--- config.mk ---
export PLATFORM = asap7
export DESIGN_NAME = spi_txn_sequencer_flat
export DESIGN_NICKNAME = d
export VERILOG_FILES = /design/src/rtl/spi_seq_pkg.sv /design/src/rtl/spi_txn_sequencer_if.sv /design/src/rtl/spi_cmd_fifo.sv /design/src/rtl/spi_txn_sequencer.sv /design/src/flat_wrapper.sv
export SDC_FILE = /design/constraint.sdc
export NUM_CORES = 1
export LEC_CHECK = 0
export BUFFER_PORTS_ARGS = -buffer_cell BUFx2_ASAP7_75t_R
export CORE_MARGIN = 1
export CORE_UTILIZATION = 54
export CORNER = WC
export CTS_BUF_LIST = BUFx4_ASAP7_75t_R
export CTS_CLUSTER_DIAMETER = 50
export CTS_CLUSTER_SIZE = 14
export DETAILED_ROUTE_END_ITERATION = 10
export PLACE_DENSITY = 0.75
export SLEW_MARGIN = 40
export SYNTH_ARGS = -nofsm -noshare
export SYNTH_HDL_FRONTEND = slang
export SYNTH_HIERARCHICAL = 1
export SYNTH_MINIMUM_KEEP_SIZE = 0
export SYNTH_SLANG_ARGS = --single-unit
--- constraint.sdc ---
# times in ps, capacitances in fF
create_clock -name clk -period 440 [get_ports clk]
set_input_delay 88 -clock clk [delete_from_list [all_inputs] [get_ports clk]]
set_output_delay 88 -clock clk [all_outputs]
set_load 0.5 [all_outputs]
--- src/rtl/spi_seq_pkg.sv ---
// Shared types for the SPI transaction sequencer: FSM encoding and the
// layout of one queued byte-transfer command.
package spi_seq_pkg;

    typedef enum logic [1:0] {
        ST_IDLE  = 2'd0,
        ST_LOAD  = 2'd1,
        ST_SHIFT = 2'd2,
        ST_DONE  = 2'd3
    } state_e;

    localparam logic [1:0] SLV_NONE = 2'b00;

    typedef struct packed {
        logic [1:0] mode;
        logic [1:0] slave;
        logic [7:0] data;
    } cmd_entry_t;

endpackage

--- src/rtl/spi_txn_sequencer_if.sv ---
// Command, response and SPI-top signals of the sequencer. The slave modport
// is the sequencer's view; master is the surrounding system's view.
interface spi_txn_sequencer_if;

    logic       cmd_valid;
    logic       cmd_ready;
    logic [7:0] cmd_data;
    logic [1:0] cmd_slave;
    logic [1:0] cmd_mode;

    logic       rsp_valid;
    logic       rsp_ready;
    logic [7:0] rsp_data;
    logic [1:0] rsp_slave;
    logic       rsp_err;

    logic [7:0] spi_min;
    logic [1:0] spi_slaveselct;
    logic [1:0] spi_mode;
    logic       spi_reset;
    logic [7:0] spi_mout;

    modport slave (
        input  cmd_valid, cmd_data, cmd_slave, cmd_mode, rsp_ready, spi_mout,
        output cmd_ready, rsp_valid, rsp_data, rsp_slave, rsp_err,
               spi_min, spi_slaveselct, spi_mode, spi_reset
    );

    modport master (
        output cmd_valid, cmd_data, cmd_slave, cmd_mode, rsp_ready, spi_mout,
        input  cmd_ready, rsp_valid, rsp_data, rsp_slave, rsp_err,
               spi_min, spi_slaveselct, spi_mode, spi_reset
    );

endinterface

--- src/rtl/spi_cmd_fifo.sv ---
// Synchronous command FIFO. Pointers carry one extra wrap bit so that
// full and empty are distinguishable without a separate occupancy counter.
module spi_cmd_fifo
    import spi_seq_pkg::*;
#(
    parameter int DEPTH = 4
) (
    input  logic       clk,
    input  logic       rst_n,
    input  logic       push_i,
    input  cmd_entry_t wdata_i,
    input  logic       pop_i,
    output cmd_entry_t rdata_o,
    output logic       full_o,
    output logic       empty_o
);

    localparam int AW = $clog2(DEPTH);

    logic [AW:0] wr_ptr_q;
    logic [AW:0] rd_ptr_q;
    cmd_entry_t  mem_q [DEPTH];

    // NOTE: storage has no reset; the pointers alone define which entries are valid.
    always_ff @(posedge clk) begin
        if (push_i) mem_q[wr_ptr_q[AW-1:0]] <= wdata_i;
    end

    // NOTE: non-blocking assignments in clocked logic so every register samples pre-edge values.
    always_ff @(posedge clk or negedge rst_n) begin
        if (!rst_n) begin
            wr_ptr_q <= '0;
            rd_ptr_q <= '0;
        end else begin
            if (push_i) wr_ptr_q <= wr_ptr_q + 1'b1;
            if (pop_i)  rd_ptr_q <= rd_ptr_q + 1'b1;
        end
    end

    assign rdata_o = mem_q[rd_ptr_q[AW-1:0]];
    assign empty_o = (wr_ptr_q == rd_ptr_q);
    assign full_o  = (wr_ptr_q[AW] != rd_ptr_q[AW]) &&
                     (wr_ptr_q[AW-1:0] == rd_ptr_q[AW-1:0]);

endmodule

--- src/rtl/spi_txn_sequencer.sv ---
// Front end for the 3-slave SPI top: pops queued commands, runs a
// load-then-shift sequence on the SPI inputs and returns the captured byte.
module spi_txn_sequencer
    import spi_seq_pkg::*;
#(
    parameter int DEPTH       = 4,
    parameter int LOAD_CYCLES = 2,
    parameter int XFER_CYCLES = 8
) (
    input  logic                      clk,
    input  logic                      reset,
    spi_txn_sequencer_if.slave        bus,
    output logic                      busy,
    output logic [7:0]                xfer_count
);

    localparam int CNT_MAX = (LOAD_CYCLES > XFER_CYCLES) ? LOAD_CYCLES : XFER_CYCLES;
    localparam int CNT_W   = (CNT_MAX > 1) ? $clog2(CNT_MAX) : 1;
    localparam logic [CNT_W-1:0] LOAD_LAST = CNT_W'(LOAD_CYCLES - 1);
    localparam logic [CNT_W-1:0] XFER_LAST = CNT_W'(XFER_CYCLES - 1);

    state_e           state_q, state_d;
    logic [CNT_W-1:0] cnt_q, cnt_d;
    logic [7:0]       spi_min_q, spi_min_d;
    logic [1:0]       spi_sel_q, spi_sel_d;
    logic [1:0]       spi_mode_q, spi_mode_d;
    logic             spi_reset_q, spi_reset_d;
    logic             rsp_valid_q, rsp_valid_d;
    logic [7:0]       rsp_data_q, rsp_data_d;
    logic [1:0]       rsp_slave_q, rsp_slave_d;
    logic             rsp_err_q, rsp_err_d;
    logic [7:0]       xfer_count_q, xfer_count_d;

    cmd_entry_t push_entry;
    cmd_entry_t head;
    logic       fifo_full;
    logic       fifo_empty;
    logic       push;
    logic       pop;

    assign push_entry = '{mode: bus.cmd_mode, slave: bus.cmd_slave, data: bus.cmd_data};
    assign push       = bus.cmd_valid && bus.cmd_ready;

    spi_cmd_fifo #(.DEPTH(DEPTH)) u_fifo (
        .clk     (clk),
        .rst_n   (reset),
        .push_i  (push),
        .wdata_i (push_entry),
        .pop_i   (pop),
        .rdata_o (head),
        .full_o  (fifo_full),
        .empty_o (fifo_empty)
    );

    // NOTE: every variable gets a default before the case so no latch is inferred.
    always_comb begin
        state_d      = state_q;
        cnt_d        = cnt_q;
        spi_min_d    = spi_min_q;
        spi_sel_d    = spi_sel_q;
        spi_mode_d   = spi_mode_q;
        spi_reset_d  = spi_reset_q;
        rsp_valid_d  = rsp_valid_q;
        rsp_data_d   = rsp_data_q;
        rsp_slave_d  = rsp_slave_q;
        rsp_err_d    = rsp_err_q;
        xfer_count_d = xfer_count_q;
        pop          = 1'b0;

        unique case (state_q)
            ST_IDLE: begin
                spi_reset_d = 1'b1;
                if (!fifo_empty) begin
                    pop = 1'b1;
                    // An illegal slave completes immediately without touching the bus.
                    if (head.slave == SLV_NONE) begin
                        state_d     = ST_DONE;
                        cnt_d       = '0;
                        rsp_valid_d = 1'b1;
                        rsp_data_d  = 8'h00;
                        rsp_slave_d = SLV_NONE;
                        rsp_err_d   = 1'b1;
                    end else begin
                        state_d    = ST_LOAD;
                        cnt_d      = LOAD_LAST;
                        spi_min_d  = head.data;
                        spi_sel_d  = head.slave;
                        spi_mode_d = head.mode;
                    end
                end
            end
            ST_LOAD: begin
                if (cnt_q == '0) begin
                    state_d     = ST_SHIFT;
                    cnt_d       = XFER_LAST;
                    spi_reset_d = 1'b0;
                end else begin
                    cnt_d = cnt_q - 1'b1;
                end
            end
            ST_SHIFT: begin
                if (cnt_q == '0) begin
                    state_d      = ST_DONE;
                    cnt_d        = '0;
                    spi_reset_d  = 1'b1;
                    rsp_valid_d  = 1'b1;
                    rsp_data_d   = bus.spi_mout;
                    rsp_slave_d  = spi_sel_q;
                    rsp_err_d    = 1'b0;
                    xfer_count_d = xfer_count_q + 8'd1;
                end else begin
                    cnt_d = cnt_q - 1'b1;
                end
            end
            ST_DONE: begin
                if (bus.rsp_ready) begin
                    state_d     = ST_IDLE;
                    cnt_d       = '0;
                    rsp_valid_d = 1'b0;
                    spi_sel_d   = SLV_NONE;
                end
            end
            default: state_d = ST_IDLE;
        endcase
    end

    always_ff @(posedge clk or negedge reset) begin
        if (!reset) begin
            state_q      <= ST_IDLE;
            cnt_q        <= '0;
            spi_min_q    <= 8'h00;
            spi_sel_q    <= SLV_NONE;
            spi_mode_q   <= 2'b00;
            spi_reset_q  <= 1'b1;
            rsp_valid_q  <= 1'b0;
            rsp_data_q   <= 8'h00;
            rsp_slave_q  <= 2'b00;
            rsp_err_q    <= 1'b0;
            xfer_count_q <= 8'h00;
        end else begin
            state_q      <= state_d;
            cnt_q        <= cnt_d;
            spi_min_q    <= spi_min_d;
            spi_sel_q    <= spi_sel_d;
            spi_mode_q   <= spi_mode_d;
            spi_reset_q  <= spi_reset_d;
            rsp_valid_q  <= rsp_valid_d;
            rsp_data_q   <= rsp_data_d;
            rsp_slave_q  <= rsp_slave_d;
            rsp_err_q    <= rsp_err_d;
            xfer_count_q <= xfer_count_d;
        end
    end

    assign bus.cmd_ready      = !fifo_full;
    assign bus.rsp_valid      = rsp_valid_q;
    assign bus.rsp_data       = rsp_data_q;
    assign bus.rsp_slave      = rsp_slave_q;
    assign bus.rsp_err        = rsp_err_q;
    assign bus.spi_min        = spi_min_q;
    assign bus.spi_slaveselct = spi_sel_q;
    assign bus.spi_mode       = spi_mode_q;
    assign bus.spi_reset      = spi_reset_q;
    assign busy               = (state_q != ST_IDLE) || !fifo_empty;
    assign xfer_count         = xfer_count_q;

endmodule

--- src/flat_wrapper.sv ---
// flat-port wrapper written by rule: the top's interface ports become plain ports
module spi_txn_sequencer_flat import spi_seq_pkg::*;
#(
    parameter int DEPTH       = 4,
    parameter int LOAD_CYCLES = 2,
    parameter int XFER_CYCLES = 8
)
  (clk, reset, busy, xfer_count, bus_cmd_valid, bus_cmd_data, bus_cmd_slave, bus_cmd_mode, bus_rsp_ready, bus_spi_mout, bus_cmd_ready, bus_rsp_valid, bus_rsp_data, bus_rsp_slave, bus_rsp_err, bus_spi_min, bus_spi_slaveselct, bus_spi_mode, bus_spi_reset);
  spi_txn_sequencer_if bus_i ();
  input  logic clk;
  input  logic reset;
  output logic busy;
  output logic [7:0] xfer_count;
  input wire logic [$bits(bus_i.cmd_valid)-1:0] bus_cmd_valid;
  input wire logic [$bits(bus_i.cmd_data)-1:0] bus_cmd_data;
  input wire logic [$bits(bus_i.cmd_slave)-1:0] bus_cmd_slave;
  input wire logic [$bits(bus_i.cmd_mode)-1:0] bus_cmd_mode;
  input wire logic [$bits(bus_i.rsp_ready)-1:0] bus_rsp_ready;
  input wire logic [$bits(bus_i.spi_mout)-1:0] bus_spi_mout;
  output wire logic [$bits(bus_i.cmd_ready)-1:0] bus_cmd_ready;
  output wire logic [$bits(bus_i.rsp_valid)-1:0] bus_rsp_valid;
  output wire logic [$bits(bus_i.rsp_data)-1:0] bus_rsp_data;
  output wire logic [$bits(bus_i.rsp_slave)-1:0] bus_rsp_slave;
  output wire logic [$bits(bus_i.rsp_err)-1:0] bus_rsp_err;
  output wire logic [$bits(bus_i.spi_min)-1:0] bus_spi_min;
  output wire logic [$bits(bus_i.spi_slaveselct)-1:0] bus_spi_slaveselct;
  output wire logic [$bits(bus_i.spi_mode)-1:0] bus_spi_mode;
  output wire logic [$bits(bus_i.spi_reset)-1:0] bus_spi_reset;
  assign bus_i.cmd_valid = bus_cmd_valid;
  assign bus_i.cmd_data = bus_cmd_data;
  assign bus_i.cmd_slave = bus_cmd_slave;
  assign bus_i.cmd_mode = bus_cmd_mode;
  assign bus_i.rsp_ready = bus_rsp_ready;
  assign bus_i.spi_mout = bus_spi_mout;
  assign bus_cmd_ready = bus_i.cmd_ready;
  assign bus_rsp_valid = bus_i.rsp_valid;
  assign bus_rsp_data = bus_i.rsp_data;
  assign bus_rsp_slave = bus_i.rsp_slave;
  assign bus_rsp_err = bus_i.rsp_err;
  assign bus_spi_min = bus_i.spi_min;
  assign bus_spi_slaveselct = bus_i.spi_slaveselct;
  assign bus_spi_mode = bus_i.spi_mode;
  assign bus_spi_reset = bus_i.spi_reset;
  spi_txn_sequencer #(.DEPTH(DEPTH), .LOAD_CYCLES(LOAD_CYCLES), .XFER_CYCLES(XFER_CYCLES)) u_core (.clk(clk), .reset(reset), .bus(bus_i), .busy(busy), .xfer_count(xfer_count));
endmodule
Word level (Yosys, flattened, before mapping)
Memory sizes are Yosys's and may differ from the RTL's.
Index checks and enable logic that the tools add are counted.
Widths: inputs -> output; s select.
{"block": "word_totals", "input_bits": 24, "regBits": 44, "wordCells": 88, "ram_bits": 48, "mem_count": 1, "output_inout_bits": 35}
{"name": "u_core.u_fifo.mem_q", "depth": 4, "word_bits": 12, "rd": 1, "rd_clocked_by_memory_dff": 0, "write_ports": 1, "line_no": "spi_cmd_fifo.sv:22", "rtl": "cmd_entry_t mem_q [DEPTH];"}
{"block": "classes", "n_bitwise": 2, "n_addsub": 4, "n_eq_ne": 12, "mux": 35, "n_reduce_logical": 21}
{"operator": "$mux 8", "n": 3}
{"operator": "$mux 2", "n": 10}
{"operator": "$pmux 8 s2", "n": 1}
{"operator": "$mux 3", "n": 4}
{"operator": "$pmux 3 s4", "n": 1}
{"operator": "$reduce_and 4->1", "n": 3}
{"operator": "$mux 1", "n": 10}
{"operator": "$add 8x1->8 const B", "n": 1}
{"operator": "$pmux 2 s2", "n": 2}
{"operator": "$pmux 2 s4", "n": 1}
{"operator": "$add 3x1->3 const B", "n": 2}
{"operator": "$ne 2x1->1 const B", "n": 3}
{"operator": "$ne 2x2->1 const B", "n": 3}
{"operator": "$pmux 1 s3", "n": 2}
{"operator": "$reduce_and 3->1", "n": 2}
{"operator": "$reduce_bool 2->1", "n": 3}
{"operator": "$reduce_bool 3->1", "n": 2}
{"operator": "$reduce_and 5->1", "n": 1}
{"operator": "$eq 2x2->1 const B", "n": 2}
{"operator": "$logic_not 2->1", "n": 2}
{"operator": "$reduce_and 2->1", "n": 2}
{"operator": "$eq 3x3->1", "n": 1}
{"operator": "$logic_not 3->1", "n": 1}
{"operator": "$sub 3x1->3 const B", "n": 1}
{"operator": "other kinds (8)", "n": 11}

Longest topological paths before layout
Gate-level depths: netlist of run 1.
{"block": "logic_depth", "ltp_word": 6, "ltp_mapped": 11, "ltp_nobuf": 7}

Modules after synthesis
The synthesis of run 1 kept the hierarchy.
{"module": "spi_cmd_fifo", "seq_area_each_um2": 16.271, "cells_per_inst": 296, "area_per_inst_um2": 37.544, "n_inst": 1}
{"module": "spi_txn_sequencer", "seq_area_each_um2": 14.405, "cells_per_inst": 185, "area_per_inst_um2": 27.235, "n_inst": 1}

Worst setup path after synthesis of run 1
No wires, ideal clock.
{"block": "synth_timing", "path_type": "reg2reg", "start": "register u_core.u_fifo.rd_ptr_q[1]", "end": "register u_core.rsp_data_q[0] (netlist: u_core/bus.rsp_data[0])", "setup_slack_ps": -61.9, "required_time_ps": 404.6, "path_stages_with_launch": 10, "n_path_buf": 2, "t_arrival_ps": 466.5, "setup_ps": 35.4, "period_less_slack_ps": 501.9, "cell_sequence": "DFFASRHQNx1 BUFx3 XNOR2x2 NAND2x1 NOR2x1 NAND2x1 OA211x2 NAND2x1 BUFx2 AO22x1"}
{"block": "synth_between", "word_cells_on_any_way": 6, "classes_between": "eq/ne: 3; reduce/logical: 2; memory: 1"}
{"item": "start: declaration", "line_no": "spi_cmd_fifo.sv:21", "rtl": "logic [AW:0] rd_ptr_q;"}
{"item": "start signal: assignment", "line_no": "spi_cmd_fifo.sv:36", "rtl": "if (pop_i) rd_ptr_q <= rd_ptr_q + 1'b1;"}
{"item": "$eq 3x3->1", "line_no": "spi_cmd_fifo.sv:41", "rtl": "assign empty_o = (wr_ptr_q == rd_ptr_q);"}
{"item": "named net u_core.fifo_empty", "line_no": "spi_txn_sequencer.sv:37", "rtl": "logic fifo_empty;"}
{"item": "$ne 2x2->1 (no source line)"}
{"item": "$reduce_and 4->1 (no source line)"}
{"item": "end signal: assignment", "line_no": "spi_txn_sequencer.sv:148", "rtl": "rsp_data_q <= rsp_data_d;"}
{"item": "end: declaration", "line_no": "spi_txn_sequencer.sv:29", "rtl": "logic [7:0] rsp_data_q, rsp_data_d;"}
The timed path passes the listed nets, and every way through them passes these cells.
A chain may end at the register's enable or synchronous reset.

Worst setup path after layout of run 1
{"block": "layout_timing", "start": "register u_core.u_fifo.rd_ptr_q[1]", "end": "output port busy"}
{"block": "layout_between", "elab_chain_len": 3}
{"item": "$eq 3x3->1", "line_no": "spi_cmd_fifo.sv:41"}
{"item": "named net u_core.fifo_empty", "line_no": "spi_txn_sequencer.sv:37"}
{"item": "$logic_not 1->1"}
{"item": "$logic_or 1x1->1", "line_no": "spi_txn_sequencer.sv:164", "rtl": "assign busy = (state_q != ST_IDLE) || !fifo_empty;"}
{"item": "end: declaration", "line_no": "flat_wrapper.sv:12", "rtl": "output logic busy;"}
The timed path passes the listed nets, and every way through them passes these cells.

==> flow_summary.yaml, run 1 <==
outcome:
  outcome: "finished, violations left"
  violations: "setup timing"
floorplanning:
  die_area_um2: 168
  die_width_um: 13.0
  start_util_pct: 55.0
  design.core.area_um2: 118
  die_h_um: 13.0
  rows: 40
  pin_count: 59
pwr:
  ir_drop_mv: 7.12
  powerDensity_nw_per_um2: 14700
  leakage_nw: 858
setup_path:
  r2r_start: "u_core/u_fifo/rd_ptr_q[1]$_DFFE_PN0P_"
  path_class: "reg -> out"
  r2r_end: "u_core/bus.spi_min[1]$_DFFE_PN0P_"
  cp_common_cell: "BUFx3"
  slowest_delay_ps: 102
  endpoint_kind: "primary output"
  cp-startpoint: "u_core/u_fifo/rd_ptr_q[1]$_DFFE_PN0P_"
  critical_path_required_ps: 352
  critPathCapture: "busy"
  reg2regPathDepth: 10
  cp.arrival_ps: 421
  cp_slowest_cell: "DFFASRHQNx1"
  rrSetupSlack_ps: -38
  start_kind: "register"
  path_cells: "BUFx3 > XNOR2x2 > NAND2x2 > NOR2x2 > BUFx3 > AND3x1 > INVx1 > BUFx3"
  crit_fanout: 2
synthesis:
  synthTopCellsByCount: "81 x INVx1, 54 x OA21x2, 48 x DFFHQNx1"
  synth_top_area_cell: "DFFASRHQNx1"
  synth_seq_area_share_pct: 47.4
  ys.flop_type: "DFFHQNx1"
  yosys.area.top_type_share_pct: 25.7
  ys_types: 32
  synthTopCellsByArea: "DFFASRHQNx1 26%, DFFHQNx1 22%, OA21x2 8.5%"
  ys_ff_latch: 92
  syn_area_per_cell_um2: 0.135
  synth.cell_area_um2: 64.8
  synth_cells: 481
  yosysWarningCount: 34
  synth_most_common_cell: "INVx1"
  async_flop_share_pct: 47.8
cts:
  clock_latency_ps: 95
  cts_sinks: 92
  htree_levels: 3
  numCtsBuffers: 9
  root_buffer: "BUFx4"
  clkTransAtPathRegs_ps: 42
  cts_tree: "done"
  hold_buffers: 0
  ctsLongestPathBuffers: 2
drt:
  highest_layer: "M5"
  wl_m4_um: 137
  wl_m2_um: 485
  first_pass_iters: 3
  drt-initial-drc-count: 124
  ant_nets: 0
  avgRoutedWirePerCell_um: 1.80
  drc: 0
  wl_m3_um: 607
  vias: 4702
  via_per_inst: 6.68
  wl_um: 1270
timing:
  post-route-min-period_ps: 509
  hold_viol: 0
  maxClockFrequency_ghz: 1.96
  worst_pin_slew_ps: 148
  slew_headroom_pct: 53.8
  rsz0062_at_grt: "yes"
  setup_viol: 76
  maxSlewViolCount: 0
  finalCritPeriodShare_pct: 116
  setup_slack_ps: -69.4
  hold_slack_ps: 5.09
  fin_worst_skew_ps: 7.57
placed_design:
  gp_congestion: 0.554
  dpl_cell_area_um2: 73.8
  place_hpwl_um: 865
  port_buffers: 58
job:
  drv_cap: 0
layout:
  drive_gt1_share_pct: 40.4
  design_area_um2: 79.7
  fin_nets: 643
  area_growth_pct: 23.1
  fin_util_pct: 67.7
  diodes: 0
global_routing:
  grt-ovfl-total: 0
  grt_pass1_vias: 4130
  grt_max_degree: 41
  grt_usage_pct: 9.08
  grt_pass1_wl_um: 1970
hold_path:
  min_path_type: "in -> async"
-- flip-flops by register name (all words and copies together) (netlist names) --
signal / cells
u_core/bus.rsp_err: 1
u_core/bus.rsp_data: 8
u_core/bus.spi_reset: 1
u_core/xfer_count: 8
u_core/bus.spi_min: 8
u_core/bus.spi_slaveselct: 2
u_core/bus.spi_mode: 2
u_core/u_fifo/rd_ptr_q: 3
u_core/state_q: 2
u_core/u_fifo/mem_q: 48
u_core/u_fifo/wr_ptr_q: 3
u_core/bus.rsp_slave: 2
u_core/cnt_q: 3
u_core/bus.rsp_valid: 1
-- cell type report --
| cell class | instances | area [um2] |
|---|---|---|
| Clock buffer | 10 | 1.02 |
| Inverter | 83 | 3.72 |
| Tie cell | 44 | 1.92 |
| Multi-Input combinational cell | 271 | 28.8 |
| Sequential cell | 92 | 30.7 |
| Fill cell | 633 | 38.1 |
| Timing Repair Buffer | 118 | 10.7 |
| Clock inverter | 6 | 0.525 |
| Tap cell | 80 | 2.33 |
-- placed cells by master, fill, tap and decap left out, types with 8 or more instances in the layout --
cell type / instances
AND4x1: 12
AO21x1: 41
BUFx2: 80
BUFx3: 17
BUFx4: 12
BUFx6f: 15
DFFASRHQNx1: 44
DFFHQNx1: 48
INVx1: 80
NAND2x1: 39
NOR2x1: 8
NOR2x2: 12
OA211x2: 18
OA21x2: 54
OR3x1: 17
OR4x1: 13
TIEHIx1: 44
XNOR2x2: 11
-- how the worst min path moves through the flow --
stage,start,end,slack (ps)
3_3_place_gp,u_core/bus.rsp_valid$_DFFE_PN0P_,u_core/bus.rsp_valid$_DFFE_PN0P_,84
3_5_place_dp,u_core/bus.rsp_valid$_DFFE_PN0P_,u_core/bus.rsp_valid$_DFFE_PN0P_,85
2_1_floorplan,reset,u_core/bus.spi_reset$_DFFE_PN1P_,45
4_1_cts,reset,u_core/xfer_count[1]$_DFFE_PN0P_,4
5_1_grt,reset,u_core/xfer_count[1]$_DFFE_PN0P_,0.2
6_report,reset,u_core/xfer_count[1]$_DFFE_PN0P_,5
-- logic make-up (layout without fill, tap and decap cells) --
logic type             count (synthesis)  after routing  share of synthesized area (%)
XOR/XNOR                              13             13                           3.24
flip-flops                            92             92                           47.4
AND/OR/NAND/NOR                      127            128                           18.3
AO/OA/AOI/OAI                        130            130                           20.6
buffers and inverters                117            217                           10.4
other                                  2             44                          0.135
-- worst max-delay path, delay by kind of cell (launching register included) --
| family | cells | cell delay, ps |
|---|---|---|
| simple gates | 3 | 70 |
| flops | 1 | 102 |
| xor+xnor | 1 | 49 |
| buf+inv | 4 | 105 |
-- timing repair --
item / CTS / global route
cloned: 1 / 7
endpoints found under the setup margin: 33 / 65
pin swaps: 8 / 34
setup buffers: 4 / 8
resized for setup: 12 / 50
-- per-layer routing --
metal | up-vias | GRT usage, %
M1 | 1813 | -
M2 | 2573 | 22.4
M3 | 280 | 17.0
M4 | 36 | 2.73
M5 | 0 | 2.77
M6 | 0 | 0
M7 | - | 0
-- where the power goes --
part	switching [W]	leakage (nW)	internal, W
Clock	0.0000663	25.0	0.0000379
Sequential	0.0000637	254	0.000346
Combinational	0.000293	579	0.000363
Total	0.000423	858	0.000747
-- metrics by stage --
stage | worst slack (ps) | instances | TNS (ps) | power, W
2_1_floorplan | -34.3 | 523 | -1711 | 0.000888
3_3_place_gp | -15.8 | 667 | -96.7 | 0.000979
3_5_place_dp | -28.0 | 667 | -232 | 0.000987
4_1_cts | -68.1 | 687 | -375 | 0.00110
5_1_grt | -84.1 | 704 | -2585 | 0.00122
6_report | -69.4 | 704 | -1843 | 0.00117
Note: power is estimated with default switching activity, not from simulation.
==> run 2: changes to the inputs <==
--- a/config.mk
+++ b/config.mk
@@ -7,13 +7,13 @@
 export LEC_CHECK = 0
 export BUFFER_PORTS_ARGS = -buffer_cell BUFx2_ASAP7_75t_R
 export CORE_MARGIN = 1
-export CORE_UTILIZATION = 54
+export CORE_UTILIZATION = 65
 export CORNER = WC
 export CTS_BUF_LIST = BUFx4_ASAP7_75t_R
 export CTS_CLUSTER_DIAMETER = 50
 export CTS_CLUSTER_SIZE = 14
 export DETAILED_ROUTE_END_ITERATION = 10
-export PLACE_DENSITY = 0.75
+export PLACE_DENSITY = 0.85
 export SLEW_MARGIN = 40
 export SYNTH_ARGS = -nofsm -noshare
 export SYNTH_HDL_FRONTEND = slang
==> constraint.sdc (replaced) <==
# times in ps, capacitances in fF
create_clock -name clk -period 610 [get_ports clk]
set_input_delay 122 -clock clk [delete_from_list [all_inputs] [get_ports clk]]
set_output_delay 122 -clock clk [all_outputs]
set_load 0.5 [all_outputs]
==> run 2 against run 1 <==
Net effect:
- worst setup slack improved by 150 ps
- the flow now finishes without violations
- global-route usage rose by 0.37 points
- core utilization rose by 7.5 points
- clock-buffer cell count fell by 1
- via count fell by 4.6%
==> flow_summary.yaml, run 2 (synthesis gave the netlist of run 1 again) <==
cts:
  ctsLongestPathBuffers: 2
  cts_setup_buffers: 0
  clkTransAtPathRegs_ps: 43
  root_buffer: "BUFx4"
  clock_latency_ps: 94
  htree_levels: 3
  post_cts_resized: 0
  cts_tree: "done"
  numCtsBuffers: 9
  cts_sinks: 92
  hold_buffers: 0
timing:
  slew_headroom_pct: 41.8
  hold_slack_ps: 46.5
  rsz0062_at_grt: "no"
  worst_pin_slew_ps: 186
  setup_slack_ps: 80.1
  post-route-min-period_ps: 530
  finalSetupTns_ps: 0
  maxClockFrequency_ghz: 1.89
  maxSlewViolCount: 0
  finalCritPeriodShare_pct: 86.9
  fin_worst_skew_ps: 7.48
  setup_viol: 0
  hold_viol: 0
outcome:
  outcome: "completed"
floorplanning:
  die_area_um2: 144
  rows: 36
  die_width_um: 12.0
  start_util_pct: 67.1
  design.core.area_um2: 96.6
  die_h_um: 12.0
  pin_count: 59
setup_path:
  path_cells: "BUFx5 > NAND2x1 > OA21x2 > AO21x1 > NOR2x1 > OR3x1 > BUFx3 > NAND2x1 > OA21x2"
  path_class: "reg -> reg"
  endpoint_kind: "register"
  cp_slowest_cell: "DFFASRHQNx1"
  crit_fanout: 49
  r2r_start: "u_core/u_fifo/rd_ptr_q[1]$_DFFE_PN0P_"
  reg2regPathDepth: 9
  rrSetupSlack_ps: 80
  critical_path_required_ps: 675
  start_kind: "register"
  cp.arrival_ps: 595
  r2r_end: "u_core/bus.spi_mode[1]$_DFFE_PN0P_"
  slowest_delay_ps: 104
drt:
  vias: 4484
  drt-initial-drc-count: 86
  ant_nets: 0
  wl_m4_um: 115
  wl_m2_um: 449
  wl_m3_um: 523
  via_per_inst: 6.90
  wl_um: 1130
  avgRoutedWirePerCell_um: 1.73
  first_pass_iters: 4
  drc: 0
placed_design:
  dpl_cell_area_um2: 71.2
  place_hpwl_um: 807
  gp_congestion: 0.545
  port_buffers: 58
  place_ws_ps: 90.7
layout:
  diodes: 0
  design_area_um2: 72.6
  drive_gt1_share_pct: 31.1
  largest_reg_flops: 48
  fin_nets: 597
  fill_cells: 512
  most-common-layout-cells: "82 x INVx1, 69 x BUFx2, 54 x OA21x2"
  final_common_cell: "INVx1"
  seq_area_um2: 30.7
  area_growth_pct: 12.1
  multiInputGateArea_um2: 27.3
job:
  drv_cap: 0
global_routing:
  grt_pass1_wl_um: 1840
  grt_max_degree: 50
  grt_pass1_vias: 4055
  grt-ovfl-total: 0
  grt_usage_pct: 9.45
pwr:
  powerDensity_nw_per_um2: 10400
  leakage_nw: 697
  ir_drop_mv: 3.80
hold_path:
  min_path_type: "in -> async"
run 2: worst max path at each step:
stage | startpoint | end | slack [ps] | cells past startpoint
6_report | u_core/u_fifo/rd_ptr_q[1]$_DFFE_PN0P_ | u_core/bus.spi_mode[1]$_DFFE_PN0P_ | 80 | 9
5_1_grt | u_core/u_fifo/rd_ptr_q[1]$_DFFE_PN0P_ | u_core/bus.spi_min[7]$_DFFE_PN0P_ | 61 | 9
4_1_cts | u_core/u_fifo/rd_ptr_q[0]$_DFFE_PN0P_ | busy | 84 | 6
3_5_place_dp | u_core/u_fifo/rd_ptr_q[1]$_DFFE_PN0P_ | u_core/bus.rsp_data[1]$_DFFE_PN0P_ | 91 | 8
3_3_place_gp | u_core/u_fifo/rd_ptr_q[1]$_DFFE_PN0P_ | u_core/bus.rsp_data[0]$_DFFE_PN0P_ | 103 | 8
2_1_floorplan | u_core/u_fifo/rd_ptr_q[1]$_DFFE_PN0P_ | u_core/bus.rsp_data[0]$_DFFE_PN0P_ | 108 | 9
run 2: metal layers:
layer | track usage (%) | share of wire [%] | up-vias
M7 | 0 | 0 | -
M6 | 0 | 0 | 0
M5 | 3.03 | 3.4 | 0
M4 | 2.20 | 10 | 42
M3 | 17.3 | 46 | 315
M2 | 24.0 | 40 | 2407
M1 | - | - | 1720
run 2: report_power, final:
group | internal, W | switching (W)
Sequential | 0.000250 | 0.0000438
Combinational | 0.000202 | 0.000184
Clock | 0.0000250 | 0.0000482
Total | 0.000476 | 0.000276
run 2: final cells by class:
class | count | share of cell area [%]
Clock buffer | 9 | 1.26
Clock inverter | 7 | 0.743
Inverter | 83 | 5.04
Multi-Input combinational cell | 270 | 37.6
Sequential cell | 92 | 42.2
Tap cell | 72 | 2.89
Tie cell | 44 | 2.65
Timing Repair Buffer | 73 | 7.61
run 2: critical path: cells and delay by family (launching register included):
kind            cells  cell delay (ps)
buf+inv             2              139
compound gates      3              113
flops               1              104
simple gates        4              135
run 2: stage by stage:
stage / util [%] / std cells / total power [W]
after CTS: 75.2 / 650 / 0.000751
after detailed placement: 73.7 / 634 / 0.000682
after floorplan: - / 523 / 0.000633
after global routing: 75.2 / 650 / 0.000779
final: 75.2 / 650 / 0.000753
after global placement: 73.4 / 632 / 0.000671
==> run 3: changes to the inputs <==
--- a/config.mk
+++ b/config.mk
@@ -7,16 +7,18 @@
 export LEC_CHECK = 0
 export BUFFER_PORTS_ARGS = -buffer_cell BUFx2_ASAP7_75t_R
 export CORE_MARGIN = 1
-export CORE_UTILIZATION = 65
+export CORE_UTILIZATION = 45
 export CORNER = WC
 export CTS_BUF_LIST = BUFx4_ASAP7_75t_R
 export CTS_CLUSTER_DIAMETER = 50
 export CTS_CLUSTER_SIZE = 14
 export DETAILED_ROUTE_END_ITERATION = 10
-export PLACE_DENSITY = 0.85
+export PLACE_DENSITY = 0.62
+export SKIP_LAST_GASP = 1
 export SLEW_MARGIN = 40
 export SYNTH_ARGS = -nofsm -noshare
 export SYNTH_HDL_FRONTEND = slang
 export SYNTH_HIERARCHICAL = 1
 export SYNTH_MINIMUM_KEEP_SIZE = 0
 export SYNTH_SLANG_ARGS = --single-unit
+export TNS_END_PERCENT = 100
==> run 3 against run 2 <==
Net effect:
- critical path depth decreased by 3
- clock skew fell by 0.55 ps
- combinational power hardly changed
- largest power group unchanged
- wire length rose by 8.3%
- clock-buffer cell count unchanged
- total power down 0.58%
- worst hold slack lost 23 ps
- sequential share of layout area is 0.38 points lower
- die area is 36% higher
- register-to-register slack gained 12 ps
- sequential power about the same
- cell area rose by 0.90%
==> flow_summary.yaml, run 3 (synthesis gave the netlist of run 1 again) <==
setup_path:
  cp_top_family: "flip-flops"
  rrSetupSlack_ps: 92
  slowest_delay_ps: 131
  start_kind: "register"
  cp.arrival_ps: 433
  critPathBufInv: 2
  r2r_end: "u_core/bus.rsp_data[2]$_DFFE_PN0P_"
  r2r_start: "u_core/u_fifo/rd_ptr_q[1]$_DFFE_PN0P_"
  path_class: "reg -> out"
  cp-startpoint: "u_core/u_fifo/rd_ptr_q[1]$_DFFE_PN0P_"
  critical_path_required_ps: 488
  endpoint_kind: "primary output"
  path_cells: "XNOR2x2 > NAND2x1 > NOR2x1 > AND3x1 > INVx1 > BUFx2"
  cp_slowest_cell: "DFFASRHQNx1"
  reg2regPathDepth: 8
  crit_fanout: 7
timing:
  maxClockFrequency_ghz: 1.80
  maxSlewViolCount: 0
  slew_headroom_pct: 49.4
  worst_pin_slew_ps: 162
  rsz0062_at_grt: "no"
  fin_worst_skew_ps: 6.92
  post-route-min-period_ps: 555
  finalCritPeriodShare_pct: 91.0
  setup_viol: 0
  hold_slack_ps: 23.4
  hold_viol: 0
  finalSetupTns_ps: 0
layout:
  largest_reg_flops: 48
  most-common-layout-cells: "82 x INVx1, 73 x BUFx2, 54 x OA21x2"
  drive_gt1_share_pct: 31.6
  area_growth_pct: 13.1
  final_cells: 670
  fin_nets: 601
  fill_cells: 810
  final_common_cell: "INVx1"
  diodes: 0
cts:
  numCtsBuffers: 9
  post_cts_resized: 0
  cts_setup_buffers: 0
  cts_tree: "done"
  cts_sinks: 92
  ctsLongestPathBuffers: 2
  clkTransAtPathRegs_ps: 39
  root_buffer: "BUFx4"
  htree_levels: 3
  clock_latency_ps: 95
  hold_buffers: 0
floorplanning:
  die_h_um: 14.0
  die_area_um2: 196
  design.core.area_um2: 142
  start_util_pct: 45.7
  die_width_um: 14.0
  rows: 44
  pin_count: 59
drt:
  wl_m3_um: 531
  avgRoutedWirePerCell_um: 1.82
  vias: 4476
  drc: 0
  via_per_inst: 6.68
  ant_nets: 0
  drt-initial-drc-count: 86
  first_pass_iters: 4
  wl_m2_um: 539
  wl_m4_um: 110
  wl_um: 1220
job:
  drv_cap: 0
global_routing:
  grt-ovfl-total: 0
  grt_pass1_wl_um: 2010
  grt_max_degree: 41
  grt_pass1_vias: 4050
  grt_usage_pct: 7.96
pwr:
  leakage_nw: 699
  powerDensity_nw_per_um2: 10200
  ir_drop_mv: 2.22
hold_path:
  min_path_type: "in -> async"
outcome:
  outcome: "completed"
placed_design:
  gp_congestion: 0.546
  numPlacedInstances: 654
  place_hpwl_um: 874
  port_buffers: 58
[run 3: cell types whose count changed in the layout (fill, tap and decap cells not counted)]
cell	delta
BUFx3	+1
INVx2	+1
BUFx2	+4
BUFx5	-1
INVx3	+1
INVx5	-2
[run 3: stage by stage]
| stage | utilization [%] | cell area (um2) | power, W | worst slack (ps) |
|---|---|---|---|---|
| after global placement | 50.5 | 71.6 | 0.000679 | 108 |
| after CTS | 51.7 | 73.3 | 0.000752 | 50.6 |
| after floorplan | - | 66.6 | 0.000633 | 108 |
| after global routing | 51.7 | 73.3 | 0.000783 | 33.0 |
| final | 51.7 | 73.3 | 0.000748 | 54.8 |
| after detailed placement | 50.7 | 71.9 | 0.000683 | 97.9 |
[run 3: cell type report]
type                    instances  area (um2)  share of cell area, %
tie cells                      44        1.92                   2.63
clock inverters                 7       0.467                  0.637
multi-input cells             270        27.3                   37.2
inverters                      83        3.66                   4.99
repair buffers                 77        5.79                   7.90
clock buffers                   9       0.919                   1.25
well taps                      88        2.57                   3.50
flip-flops and latches         92        30.7                   41.9
[run 3: how the worst max path moves through the flow]
| stage | end | slack [ps] | cells past startpoint |
|---|---|---|---|
| global placement | u_core/bus.rsp_data[1]$_DFFE_PN0P_ | 108 | 8 |
| detailed placement | u_core/bus.rsp_data[2]$_DFFE_PN0P_ | 98 | 8 |
| floorplan | u_core/bus.rsp_data[0]$_DFFE_PN0P_ | 108 | 9 |
| global route | busy | 33 | 6 |
| CTS | busy | 51 | 6 |
| finish | busy | 55 | 6 |
[run 3: power by group]
part | internal, W | switching (W)
Sequential | 0.000250 | 0.0000452
Combinational | 0.000200 | 0.000182
Clock | 0.0000241 | 0.0000463
[run 3: routing by layer]
layer  track usage (%)  share of wire (%)
M2                21.2                 44
M5                2.84                3.3
M7                   0                  0
M6                   0                  0
M3                13.3                 43
M4                2.11                9.0
